===== src/rtl/id_ctrl_stage.sv =====
// Instruction-decode control stage: decodes a MIPS-style instruction into a registered
// control word, with load-use interlock, flush, and a SYSCALL drain/halt sequence.
module id_ctrl_stage #(
    parameter int ALU_OP_W     = 4,
    parameter int EN_VSHIFT    = 0,
    parameter int EN_BYTE_MEM  = 0,
    parameter int DRAIN_CYCLES = 3
) (
    input  logic                clk,
    input  logic                rst_n,
    input  logic [31:0]         instr,
    input  logic                in_valid,
    output logic                in_ready,
    input  logic                ex_stall,
    input  logic                flush,
    input  logic                halt_go,
    output logic                out_valid,
    output logic                beq,
    output logic                bne,
    output logic                mem_to_reg,
    output logic                mem_write,
    output logic                alu_src_b,
    output logic                reg_write,
    output logic                reg_dst,
    output logic                signed_ext,
    output logic                jal,
    output logic                jmp,
    output logic                jr,
    output logic                syscall,
    output logic                shamt_var,
    output logic                illegal,
    output logic [ALU_OP_W-1:0] alu_op,
    output logic [1:0]          ram_sel,
    output logic                mem_unsigned,
    output logic                halted
);

    typedef struct packed {
        logic       beq, bne, mem_to_reg, mem_write, alu_src_b, reg_write, reg_dst;
        logic       signed_ext, jal, jmp, jr, syscall, shamt_var, illegal;
        logic [3:0] alu_op;
        logic [1:0] ram_sel;
        logic       mem_unsigned;
    } ctrl_t;

    typedef enum logic [1:0] {RUN, DRAIN, HALTED} state_t;

    localparam logic [3:0] DRAIN_LAST = 4'(DRAIN_CYCLES - 1);

    logic [5:0] op, func;
    logic [4:0] rs, rt;
    assign op   = instr[31:26];
    assign rs   = instr[25:21];
    assign rt   = instr[20:16];
    assign func = instr[5:0];

    ctrl_t      dec, ctrl_q;
    state_t     state_q, state_d;
    logic [3:0] cnt_q, cnt_d;
    logic [4:0] ld_rt_q;
    logic       r_alu, uses_rt, hazard, load;

    // NOTE: every combinational output gets a default first so no path leaves it unassigned (no latch).
    always_comb begin
        dec   = '0;
        r_alu = 1'b0;
        case (op)
            6'd0: begin
                case (func)
                    6'd0:  begin r_alu = 1'b1; dec.alu_op = 4'b0000; end
                    6'd2:  begin r_alu = 1'b1; dec.alu_op = 4'b0010; end
                    6'd3:  begin r_alu = 1'b1; dec.alu_op = 4'b0001; end
                    6'd4, 6'd6, 6'd7: begin
                        if (EN_VSHIFT != 0) begin
                            r_alu         = 1'b1;
                            dec.shamt_var = 1'b1;
                            dec.alu_op    = (func == 6'd4) ? 4'b0000 :
                                            (func == 6'd6) ? 4'b0010 : 4'b0001;
                        end else begin
                            dec.illegal = 1'b1;
                        end
                    end
                    6'd8:  dec.jr = 1'b1;
                    6'd12: dec.syscall = 1'b1;
                    6'd32, 6'd33: begin r_alu = 1'b1; dec.alu_op = 4'b0101; end
                    6'd34: begin r_alu = 1'b1; dec.alu_op = 4'b0110; end
                    6'd36: begin r_alu = 1'b1; dec.alu_op = 4'b0111; end
                    6'd37: begin r_alu = 1'b1; dec.alu_op = 4'b1000; end
                    6'd39: begin r_alu = 1'b1; dec.alu_op = 4'b1010; end
                    6'd42: begin r_alu = 1'b1; dec.alu_op = 4'b1011; end
                    6'd43: begin r_alu = 1'b1; dec.alu_op = 4'b1100; end
                    default: dec.illegal = 1'b1;
                endcase
                dec.reg_dst   = r_alu;
                dec.reg_write = r_alu;
            end
            6'd2:  dec.jmp = 1'b1;
            6'd3:  begin dec.jal = 1'b1; dec.reg_write = 1'b1; end
            6'd4:  begin dec.beq = 1'b1; dec.signed_ext = 1'b1; end
            6'd5:  begin dec.bne = 1'b1; dec.signed_ext = 1'b1; end
            6'd8:  begin dec.alu_op = 4'b0101; dec.alu_src_b = 1'b1; dec.reg_write = 1'b1; dec.signed_ext = 1'b1; end
            6'd9:  begin dec.alu_op = 4'b0101; dec.alu_src_b = 1'b1; dec.reg_write = 1'b1; end
            6'd10: begin dec.alu_op = 4'b1011; dec.alu_src_b = 1'b1; dec.reg_write = 1'b1; dec.signed_ext = 1'b1; end
            6'd12: begin dec.alu_op = 4'b0111; dec.alu_src_b = 1'b1; dec.reg_write = 1'b1; end
            6'd13: begin dec.alu_op = 4'b1000; dec.alu_src_b = 1'b1; dec.reg_write = 1'b1; end
            6'd35: begin
                dec.alu_op = 4'b0101; dec.alu_src_b = 1'b1; dec.signed_ext = 1'b1;
                dec.mem_to_reg = 1'b1; dec.reg_write = 1'b1;
            end
            6'd43: begin dec.alu_op = 4'b0101; dec.alu_src_b = 1'b1; dec.signed_ext = 1'b1; dec.mem_write = 1'b1; end
            6'd32, 6'd36: begin
                if (EN_BYTE_MEM != 0) begin
                    dec.alu_op = 4'b0101; dec.alu_src_b = 1'b1; dec.signed_ext = 1'b1;
                    dec.mem_to_reg = 1'b1; dec.reg_write = 1'b1;
                    dec.ram_sel = 2'b11; dec.mem_unsigned = (op == 6'd36);
                end else begin
                    dec.illegal = 1'b1;
                end
            end
            6'd40: begin
                if (EN_BYTE_MEM != 0) begin
                    dec.alu_op = 4'b0101; dec.alu_src_b = 1'b1; dec.signed_ext = 1'b1;
                    dec.mem_write = 1'b1; dec.ram_sel = 2'b11;
                end else begin
                    dec.illegal = 1'b1;
                end
            end
            default: dec.illegal = 1'b1;
        endcase
    end

    // rt is a source operand only for R-type, branches and stores; rs is compared for everything.
    assign uses_rt = (op == 6'd0) || (op == 6'd4) || (op == 6'd5) || (op == 6'd43) ||
                     ((EN_BYTE_MEM != 0) && (op == 6'd40));
    assign hazard  = in_valid && ctrl_q.mem_to_reg && (ld_rt_q != 5'd0) &&
                     ((rs == ld_rt_q) || (uses_rt && (rt == ld_rt_q)));
    assign in_ready = (state_q == RUN) && !ex_stall && !flush && !hazard;
    assign load     = in_valid && in_ready;

    always_comb begin
        state_d = state_q;
        cnt_d   = cnt_q;
        case (state_q)
            RUN: if (load && dec.syscall) begin
                state_d = DRAIN;
                cnt_d   = 4'd0;
            end
            DRAIN: if (cnt_q == DRAIN_LAST) begin
                state_d = HALTED;
                cnt_d   = 4'd0;
            end else begin
                cnt_d = cnt_q + 4'd1;
            end
            HALTED: if (halt_go) state_d = RUN;
            default: state_d = RUN;
        endcase
    end

    // NOTE: sequential state uses non-blocking assignments so all registers update from pre-edge values.
    always_ff @(posedge clk or negedge rst_n) begin
        if (!rst_n) begin
            state_q   <= RUN;
            cnt_q     <= 4'd0;
            ctrl_q    <= '0;
            out_valid <= 1'b0;
            ld_rt_q   <= 5'd0;
        end else begin
            state_q <= state_d;
            cnt_q   <= cnt_d;
            if (flush) begin
                ctrl_q    <= '0;
                out_valid <= 1'b0;
            end else if (!ex_stall) begin
                if (load) begin
                    ctrl_q    <= dec;
                    out_valid <= 1'b1;
                    ld_rt_q   <= rt;
                end else begin
                    ctrl_q    <= '0;
                    out_valid <= 1'b0;
                end
            end
        end
    end

    assign beq          = ctrl_q.beq;
    assign bne          = ctrl_q.bne;
    assign mem_to_reg   = ctrl_q.mem_to_reg;
    assign mem_write    = ctrl_q.mem_write;
    assign alu_src_b    = ctrl_q.alu_src_b;
    assign reg_write    = ctrl_q.reg_write;
    assign reg_dst      = ctrl_q.reg_dst;
    assign signed_ext   = ctrl_q.signed_ext;
    assign jal          = ctrl_q.jal;
    assign jmp          = ctrl_q.jmp;
    assign jr           = ctrl_q.jr;
    assign syscall      = ctrl_q.syscall;
    assign shamt_var    = ctrl_q.shamt_var;
    assign illegal      = ctrl_q.illegal;
    assign alu_op       = ALU_OP_W'(ctrl_q.alu_op);
    assign ram_sel      = ctrl_q.ram_sel;
    assign mem_unsigned = ctrl_q.mem_unsigned;
    assign halted       = (state_q == HALTED);

endmodule


===== config.mk =====
export PLATFORM = asap7
export DESIGN_NAME = id_ctrl_stage
export DESIGN_NICKNAME = d
export VERILOG_FILES = /design/src/rtl/id_ctrl_stage.sv
export SDC_FILE = /design/constraint.sdc
export NUM_CORES = 1
export LEC_CHECK = 0
export ABC_CLOCK_PERIOD_IN_PS = 360
export BUFFER_PORTS_ARGS = -buffer_cell BUFx4_ASAP7_75t_R
export CORE_MARGIN = 1
export CORE_UTILIZATION = 38
export CORNER = TC
export CTS_BUF_LIST = BUFx8_ASAP7_75t_R
export CTS_CLUSTER_SIZE = 10
export DETAILED_ROUTE_END_ITERATION = 12
export RECOVER_POWER = 100
export SLEW_MARGIN = 10
export SYNTH_ARGS = -nofsm -noshare
export SYNTH_HDL_FRONTEND = slang
export SYNTH_SLANG_ARGS = --single-unit

===== constraint.sdc =====
# times in ps, capacitances in fF
create_clock -name clk -period 360 [get_ports clk]
set_input_delay 36 -clock clk [delete_from_list [all_inputs] [get_ports clk]]
set_output_delay 36 -clock clk [all_outputs]
set_load 5 [all_outputs]

# Word level (Yosys, flattened, before mapping)
# Cells that the tools add are included.
dict set report totals {
  latchBits 0
  word_cells 119
  romBits 0
  regBits 33
  ram_bits 0
  mem_count 0
  out_inout_bits 24
}
dict set report op_classes {
  eq_ne 32
  add_sub_neg 1
  n_mux 31
  shifts 0
  magnitude_cmp 0
  div_mod_pow 0
  multipliers 0
  n_bitwise 2
  reduce_logical 32
}
# op count
set ops {}
lappend ops {{$mux W21} 3}
lappend ops {{$eq A6 B6 Y1 const B} 10}
lappend ops {{$eq A6 B4 Y1 const B} 7}
lappend ops {{$pmux W4 S9} 1}
lappend ops {{$eq A6 B2 Y1 const B} 4}
lappend ops {{$reduce_or A11 Y1} 2}
lappend ops {{$pmux W4 S5} 1}
lappend ops {{$mux W1} 16}
lappend ops {{$reduce_or A7 Y1} 2}
lappend ops {{$reduce_or A13 Y1} 1}
lappend ops {{$eq A6 B3 Y1 const B} 2}
lappend ops {{$logic_not A6 Y1} 2}
lappend ops {{$eq A5 B5 Y1} 2}
lappend ops {{$logic_and A1 B1 Y1} 9}
lappend ops {{$mux W2} 4}
lappend ops {{$mux W4} 2}
lappend ops {{$pmux W4 S2} 1}
lappend ops {{$pmux W2 S3} 1}
lappend ops {{$reduce_and A3 Y1} 2}
lappend ops {{$reduce_or A6 Y1} 1}
lappend ops {{$reduce_bool A5 Y1} 1}
lappend ops {{$add A4 B1 Y4 const B} 1}
lappend ops {{$eq A4 B2 Y1 const B} 1}
lappend ops {{$logic_or A1 B1 Y1} 4}
lappend ops {{12 further kinds} 18}

# Longest topological paths before layout
# Gate-level depths: netlist (run 1).
dict set report depth {
  depth_word 13
  ltp_mapped 9
}

# Least setup slack after synthesis (run 1)
# Ideal clock, no wire load.
dict set report synth_timing {
  path_type {flip-flop to flip-flop}
  start {register ld_rt_q[4]}
  end {register cnt_q[2]}
  t_arrival_ps 273.3
  path_slack_ps 58.9
  path_stages_with_launch 8
  period_less_slack_ps 301.1
  cell_sequence {DFFASRHQNx1 -> XNOR2x2 -> OR5x1 -> OAI21x1 -> AOI21x1 -> AO32x1 -> BUFx3 -> AOI22x1}
}
dict set report synth_via {
  elab_chain_len 10
}
# element line_no
set synth_rtl {}
lappend synth_rtl {{from (decl)} 60} ;# logic [4:0] ld_rt_q;
lappend synth_rtl {{from (signal assigned)} 177} ;# ld_rt_q <= rt;
lappend synth_rtl {{$eq A5 B5 Y1} 136} ;# ((rs == ld_rt_q) || (uses_rt && (rt == ld_rt_q)));
lappend synth_rtl {{$logic_and A1 B1 Y1} 136}
lappend synth_rtl {{$logic_or A1 B1 Y1} 136}
lappend synth_rtl {{$logic_and A1 B1 Y1 (*)} 135} ;# assign hazard = in_valid && ctrl_q.mem_to_reg && (ld_rt_q != 5'd0) &&
lappend synth_rtl {{$logic_not A1 Y1 (*)} 137} ;# assign in_ready = (state_q == RUN) && !ex_stall && !flush && !hazard;
lappend synth_rtl {{$logic_and A1 B1 Y1 (*)} 137}
lappend synth_rtl {{$logic_and A1 B1 Y1 (*)} 138} ;# assign load = in_valid && in_ready;
lappend synth_rtl {{$logic_and A1 B1 Y1 (*)} 144} ;# RUN: if (load && dec.syscall) begin
lappend synth_rtl {{$ne A2 B1 Y1 (no line) (*)} -}
lappend synth_rtl {{$reduce_and A2 Y1 (no line) (*)} -}
lappend synth_rtl {{to (signal assigned)} 169} ;# cnt_q <= cnt_d;
lappend synth_rtl {{to (decl)} 59} ;# logic [3:0] cnt_q, cnt_d;
# Mark *: on every way between the ends. The rest lies on a longest branch, timed or not.
# A chain may end at the register's enable or synchronous reset.

# Final worst setup path (run 1)
dict set report layout_timing {
  start {register ld_rt_q[4]}
  end {output in_ready}
}
dict set report layout_via {
  elab_chain_len 6
}
# element line_no
set layout_rtl {}
lappend layout_rtl {{$eq A5 B5 Y1} 136}
lappend layout_rtl {{$logic_and A1 B1 Y1} 136}
lappend layout_rtl {{$logic_or A1 B1 Y1} 136}
lappend layout_rtl {{$logic_and A1 B1 Y1 (*)} 135}
lappend layout_rtl {{$logic_not A1 Y1 (*)} 137}
lappend layout_rtl {{$logic_and A1 B1 Y1 (*)} 137}
lappend layout_rtl {{to (decl)} 13} ;# output logic in_ready,
# Marks and branches as above.

==> flow_summary.toml, run 1 <==
[outcome]
outcome = "complete, no violations"

[yosys]
synthCells = 243
ys.flop_type = "DFFASRHQNx1"
netlist_area_um2 = 30.63
synth.distinct_cells = 31
ys_seq_area_frac = 0.3589
synth_area_per_cell_um2 = 0.1261
async_flop_share = 1.000
ys_warn_count = 1
ys_seq_elements = 29

[worst_setup_path]
cp-start-kind = "register"
required_ps = 324
endpoint_kind = "output pin"
worst-r2r-setup-slack_ps = 40
crit_fanout = 4
critical_path_class = "register to output pin"
critPathArrivalTime_ps = 309

[job]
max_cap_violations = 0

[finish]
layout_commonest_cell = "BUFx4"
largest_reg_flops = 5
layout_common_cells = "46 x BUFx4, 41 x INVx1, 29 x DFFASRHQNx1, 29 x TIEHIx1, 18 x OA21x2"
drive_gt1_frac = 0.3195
layout.nets = 350
top_register = "ld_rt_q"
fillers = 462
area_delta_synth_final_pct = 26.27
n_antenna_cell = 0

[clock_tree]
ctsHtreeMaxLevel = 2
clk_path_buf_depth = 2
cts_inserted_buffers = 5
clock_sinks = 29
postCtsSetupBuffers = 0
cts_tree = "done"
insertion_delay_ps = 46
clkTransAtPathRegs_ps = 14
ctsHoldBuffers = 0
cts-root-buf = "BUFx8"
cts_resized = 0

[global_route]
grt_start_max_net_pins = 30
grt_pass1_vias = 2331
grt.overflow.total = 0
grtUsageTotal = 0.06326
grt_pass1_wl_um = 1006

[sta]
fin_hold_ws_ps = 7.522
fin_ws_ps = 15.17
worst_pin_slew_ps = 133.7
post-route-min-period_ps = 344.8
hold_viol_final = 0
rsz0062_at_grt = "no"
relSlewSlack = 0.5820
finalClockSkew_ps = 2.157
slew_viol_final = 0
fin_tns_setup_ps = 0
max_freq_mhz = 2900
setup_violations = 0
fin_crit_sh = 0.9579

[drt]
wl_m4_um = 45
vias_per_cell = 6.082
wl_m2_um = 241
drt_wl_total_um = 611
ant_nets = 0
remaining_drc_errors = 0
num_vias = 2293
highest_layer = "M5"
post_drt_wl_per_cell_um = 1.621
route.m3.wl_um = 286
drtIter0Drc = 71
firstDrtPassIters = 3

[place]
place.port_buffers = 47
gp_congestion = 0.5393
dpl.hpwl_um = 482.4
place_ws_ps = 40.78

[min_path]
hold_path_class = "primary input to async pin"

[power_and_ir_drop]
power.switching_uw = 70.27
power_frac_clock = 0.430
p_int_uw = 165.7
power.density_nw_per_um2 = 6101
pwr-share-seq = 0.314
p_leak_uw = 0.03032
max-vdd-ir-drop_mv = 2.241
power.total_uw = 236.0
power_switching_share = 0.2978
combPwrFrac = 0.256

[floorplanning]
rows = 32
pin_count = 62
start_util = 0.3979
dieWidth_um = 10.98
core_um2 = 76.98
die_height_um = 10.98
die_area_um2 = 120.5
## layout make-up
type,count,area (um2),area share
clock inverters,1,0.05832,0.001508
repair buffers,49,4.928,0.1274
flip-flops and latches,29,10.99,0.2842
multi-input cells,153,16.37,0.4233
clock buffers,7,1.225,0.03166
tie cells,33,1.443,0.03732
inverters,41,1.793,0.04636
well taps,64,1.866,0.04825
## kinds of logic (layout without fill, tap and decap cells)
group,Yosys count,after routing,synth area share
AOI/OAI and AO/OA,62,62,0.2289
xor gates and xnor gates,13,13,0.06806
adders and majority gates,2,2,0.008567
buffers and inverters,59,98,0.1038
DFF,29,29,0.3589
other,2,33,0.002856
and+or+nand+nor,76,76,0.2289
## worst max-delay path, stage by stage (launching register included)
cell and delay [ps]:
DFFASRHQNx1 73, AND5x1 46, OR3x2 24, AOI21x1 16, NAND2x1 16, OA21x2 22
AND4x1 32, BUFx4 31
## layer usage
| layer | vias up | track usage |
|---|---|---|
| M1 | 928 | - |
| M2 | 1222 | 0.1401 |
| M3 | 108 | 0.1208 |
| M4 | 35 | 0.01883 |
| M5 | 0 | 0.03121 |
| M6 | 0 | 0 |
| M7 | - | 0 |
## through the flow
stage	util	cell area [um2]	std cells
2_1_floorplan	-	31.99	274
3_3_place_gp	0.4864	37.44	369
3_5_place_dp	0.4864	37.44	369
4_1_cts	0.5030	38.72	377
5_1_grt	0.5025	38.68	377
6_report	0.5025	38.68	377
## power groups by stage
stage	combinational, uW	sequential, uW	clock [uW]
CTS	60.9	74.1	104
floorplan	47.5	74.3	0
global route	63.6	74.4	106
global placement	60.6	75.4	0
detailed placement	60.8	75.5	0
finish	60.5	74.0	101
## worst paths after layout
path / startpoint / to / cells past startpoint
min in group clk: instr[17] / ld_rt_q[1]$_DFFE_PN0P_ / 2
max reg2reg: ld_rt_q[4]$_DFFE_PN0P_ / ld_rt_q[0]$_DFFE_PN0P_ / 6
max in group asynchronous: rst_n / illegal$_DFFE_PN0P_ / 1
min: rst_n / ld_rt_q[3]$_DFFE_PN0P_ / 1
min reg2reg: jal$_DFFE_PN0P_ / jal$_DFFE_PN0P_ / 1
max: ld_rt_q[4]$_DFFE_PN0P_ / in_ready / 7
## cells in the mapped netlist, drive strengths merged, types with 4 or more instances
master / count / share of area
OR4: 7 / 0.023
AO32: 7 / 0.027
XNOR2: 8 / 0.042
OAI21: 8 / 0.030
AND3: 9 / 0.026
OAI22: 7 / 0.033
AND4: 4 / 0.013
NOR2: 11 / 0.031
NAND2: 17 / 0.049
AO21: 11 / 0.031
OR3: 16 / 0.046
DFFASRHQN: 29 / 0.36
BUF: 18 / 0.045
INV: 41 / 0.059
OA21: 18 / 0.060
XOR2: 5 / 0.026
OR2: 5 / 0.014
Power figures use the tool's default switching activity.
==> run 2: changes to the inputs <==
- CORE_UTILIZATION: 38 -> 45
- CTS_BUF_LIST: BUFx8_ASAP7_75t_R -> BUFx8_ASAP7_75t_R BUFx16f_ASAP7_75t_R
- PLACE_DENSITY: default -> 0.7
==> run 2 against run 1 <==
Against the previous run:
- routed wire length decreased by 1.8%
- clock skew increased by 0.075 ps
- critical path depth unchanged
- combinational power about the same
- die area decreased by 13%
- sequential share of layout area increased by 0.27 points
- utilization increased by 7.4 points
- flip-flop and latch count unchanged
- via count increased by 1.7%
- critical path type unchanged
- largest cell class unchanged
==> flow_summary.toml, run 2 (synthesized netlist as in run 1, its figures left out) <==
[outcome]
outcome = "complete, no violations"

[finish]
layout.nets = 350
layout_commonest_cell = "BUFx4"
n_antenna_cell = 0
area_delta_synth_final_pct = 25.08
top_register = "ld_rt_q"
layout_common_cells = "46 x BUFx4, 42 x INVx1, 29 x DFFASRHQNx1, 29 x TIEHIx1, 18 x OA21x2"
final_area_um2 = 38.32
drive_gt1_frac = 0.3163
largest_reg_flops = 5

[global_route]
grt_start_max_net_pins = 30
grt_pass1_wl_um = 978
grtUsageTotal = 0.07317
grt.overflow.total = 0
grt_pass1_vias = 2283

[power_and_ir_drop]
max-vdd-ir-drop_mv = 2.017
pwr-share-seq = 0.337
power_frac_clock = 0.387
power.total_uw = 219.6
p_leak_uw = 0.02992
power.density_nw_per_um2 = 5732
power.switching_uw = 71.19
p_int_uw = 148.4
combPwrFrac = 0.276
power_switching_share = 0.3241

[clock_tree]
cts_resized = 0
insertion_delay_ps = 47
clkTransAtPathRegs_ps = 14
postCtsSetupBuffers = 0
cts_inserted_buffers = 5
clk_path_buf_depth = 2
clock_sinks = 29
ctsHoldBuffers = 0
cts-root-buf = "BUFx8"
ctsHtreeMaxLevel = 2
cts_tree = "done"

[floorplanning]
pin_count = 62
dieWidth_um = 10.25
rows = 30
die_height_um = 10.25
die_area_um2 = 105.1
start_util = 0.4608
core_um2 = 66.48

[sta]
hold_viol_final = 0
fin_tns_setup_ps = 0
relSlewSlack = 0.6009
max_freq_mhz = 2921
worst_pin_slew_ps = 127.7
setup_violations = 0
fin_hold_ws_ps = 10.02
rsz0062_at_grt = "no"
fin_crit_sh = 0.9509
finalClockSkew_ps = 2.233
post-route-min-period_ps = 342.3
slew_viol_final = 0

[drt]
vias_per_cell = 6.252
post_drt_wl_per_cell_um = 1.609
drtIter0Drc = 41
remaining_drc_errors = 0
drt_wl_total_um = 600
ant_nets = 0
firstDrtPassIters = 3
num_vias = 2332

[worst_setup_path]
critical_path_class = "register to output pin"
reg2reg_to = "ld_rt_q[3]$_DFFE_PN0P_"
crit_fanout = 4
r2r-start = "ld_rt_q[4]$_DFFE_PN0P_"
required_ps = 324
critPathArrivalTime_ps = 306
cp-start-kind = "register"
endpoint_kind = "output pin"
reg2reg_depth = 6
worst-r2r-setup-slack_ps = 41

[job]
max_cap_violations = 0

[place]
gp_congestion = 0.5590
postPlaceCellArea_um2 = 37.32
dpl.hpwl_um = 472.6
place.port_buffers = 47

[min_path]
hold_path_class = "primary input to async pin"
run 2: power by group through the flow:
stage	Sequential, uW	Clock (uW)	Combinational [uW]
after floorplan	74.3	0	47.5
after global placement	75.4	0	60.4
after detailed placement	75.4	0	60.7
after CTS	74.0	85.9	60.9
after global routing	74.3	89.3	63.6
final	73.9	85.0	60.7
run 2: cell type report:
class / instances / area [um2]
fill: 397 / 28.17
multi-input combinational: 153 / 16.37
tie: 33 / 1.443
clock inverter: 3 / 0.1604
clock buffer: 5 / 0.8748
inverter: 41 / 1.793
tap: 60 / 1.750
sequential: 29 / 10.99
timing repair buffer: 49 / 4.928
run 2: how the worst max path moves through the flow:
stage                                start  slack, ps              endpoint  cells past startpoint
global route        ld_rt_q[1]$_DFFE_PN0P_         10              in_ready                      7
detailed placement  ld_rt_q[4]$_DFFE_PN0P_         46  cnt_q[2]$_DFFE_PN0P_                      6
global placement    ld_rt_q[4]$_DFFE_PN0P_         45  cnt_q[2]$_DFFE_PN0P_                      6
floorplan           ld_rt_q[4]$_DFFE_PN0P_         59  cnt_q[2]$_DFFE_PN0P_                      7
CTS                 ld_rt_q[0]$_DFFE_PN0P_         16              in_ready                      7
finish              ld_rt_q[4]$_DFFE_PN0P_         18              in_ready                      7
run 2: metrics by stage:
| stage | instances | util | worst slack [ps] |
|---|---|---|---|
| global route | 373 | 0.5763 | 9.710 |
| CTS | 373 | 0.5770 | 15.68 |
| finish | 373 | 0.5763 | 17.68 |
| floorplan | 274 | - | 58.88 |
| detailed placement | 365 | 0.5614 | 45.53 |
| global placement | 365 | 0.5614 | 45.05 |
run 2: per-layer routing:
layer / part of all wire / up-vias / GRT usage / wire (um)
M5: 0.050 / 0 / 0.02693 / 30
M3: 0.48 / 126 / 0.1447 / 290
M6: 0 / 0 / 0 / 0
M2: 0.38 / 1243 / 0.1594 / 227
M7: 0 / - / 0 / 0
M1: - / 928 / - / -
M4: 0.085 / 35 / 0.02667 / 51
run 2: worst max-delay path, cell delays in order (launching register included):
cell and delay, ps:
DFFASRHQNx1 73, AND5x1 46, OR3x2 24, AOI21x1 16
NAND2x1 16, OA21x2 22, AND4x1 31, BUFx4 31
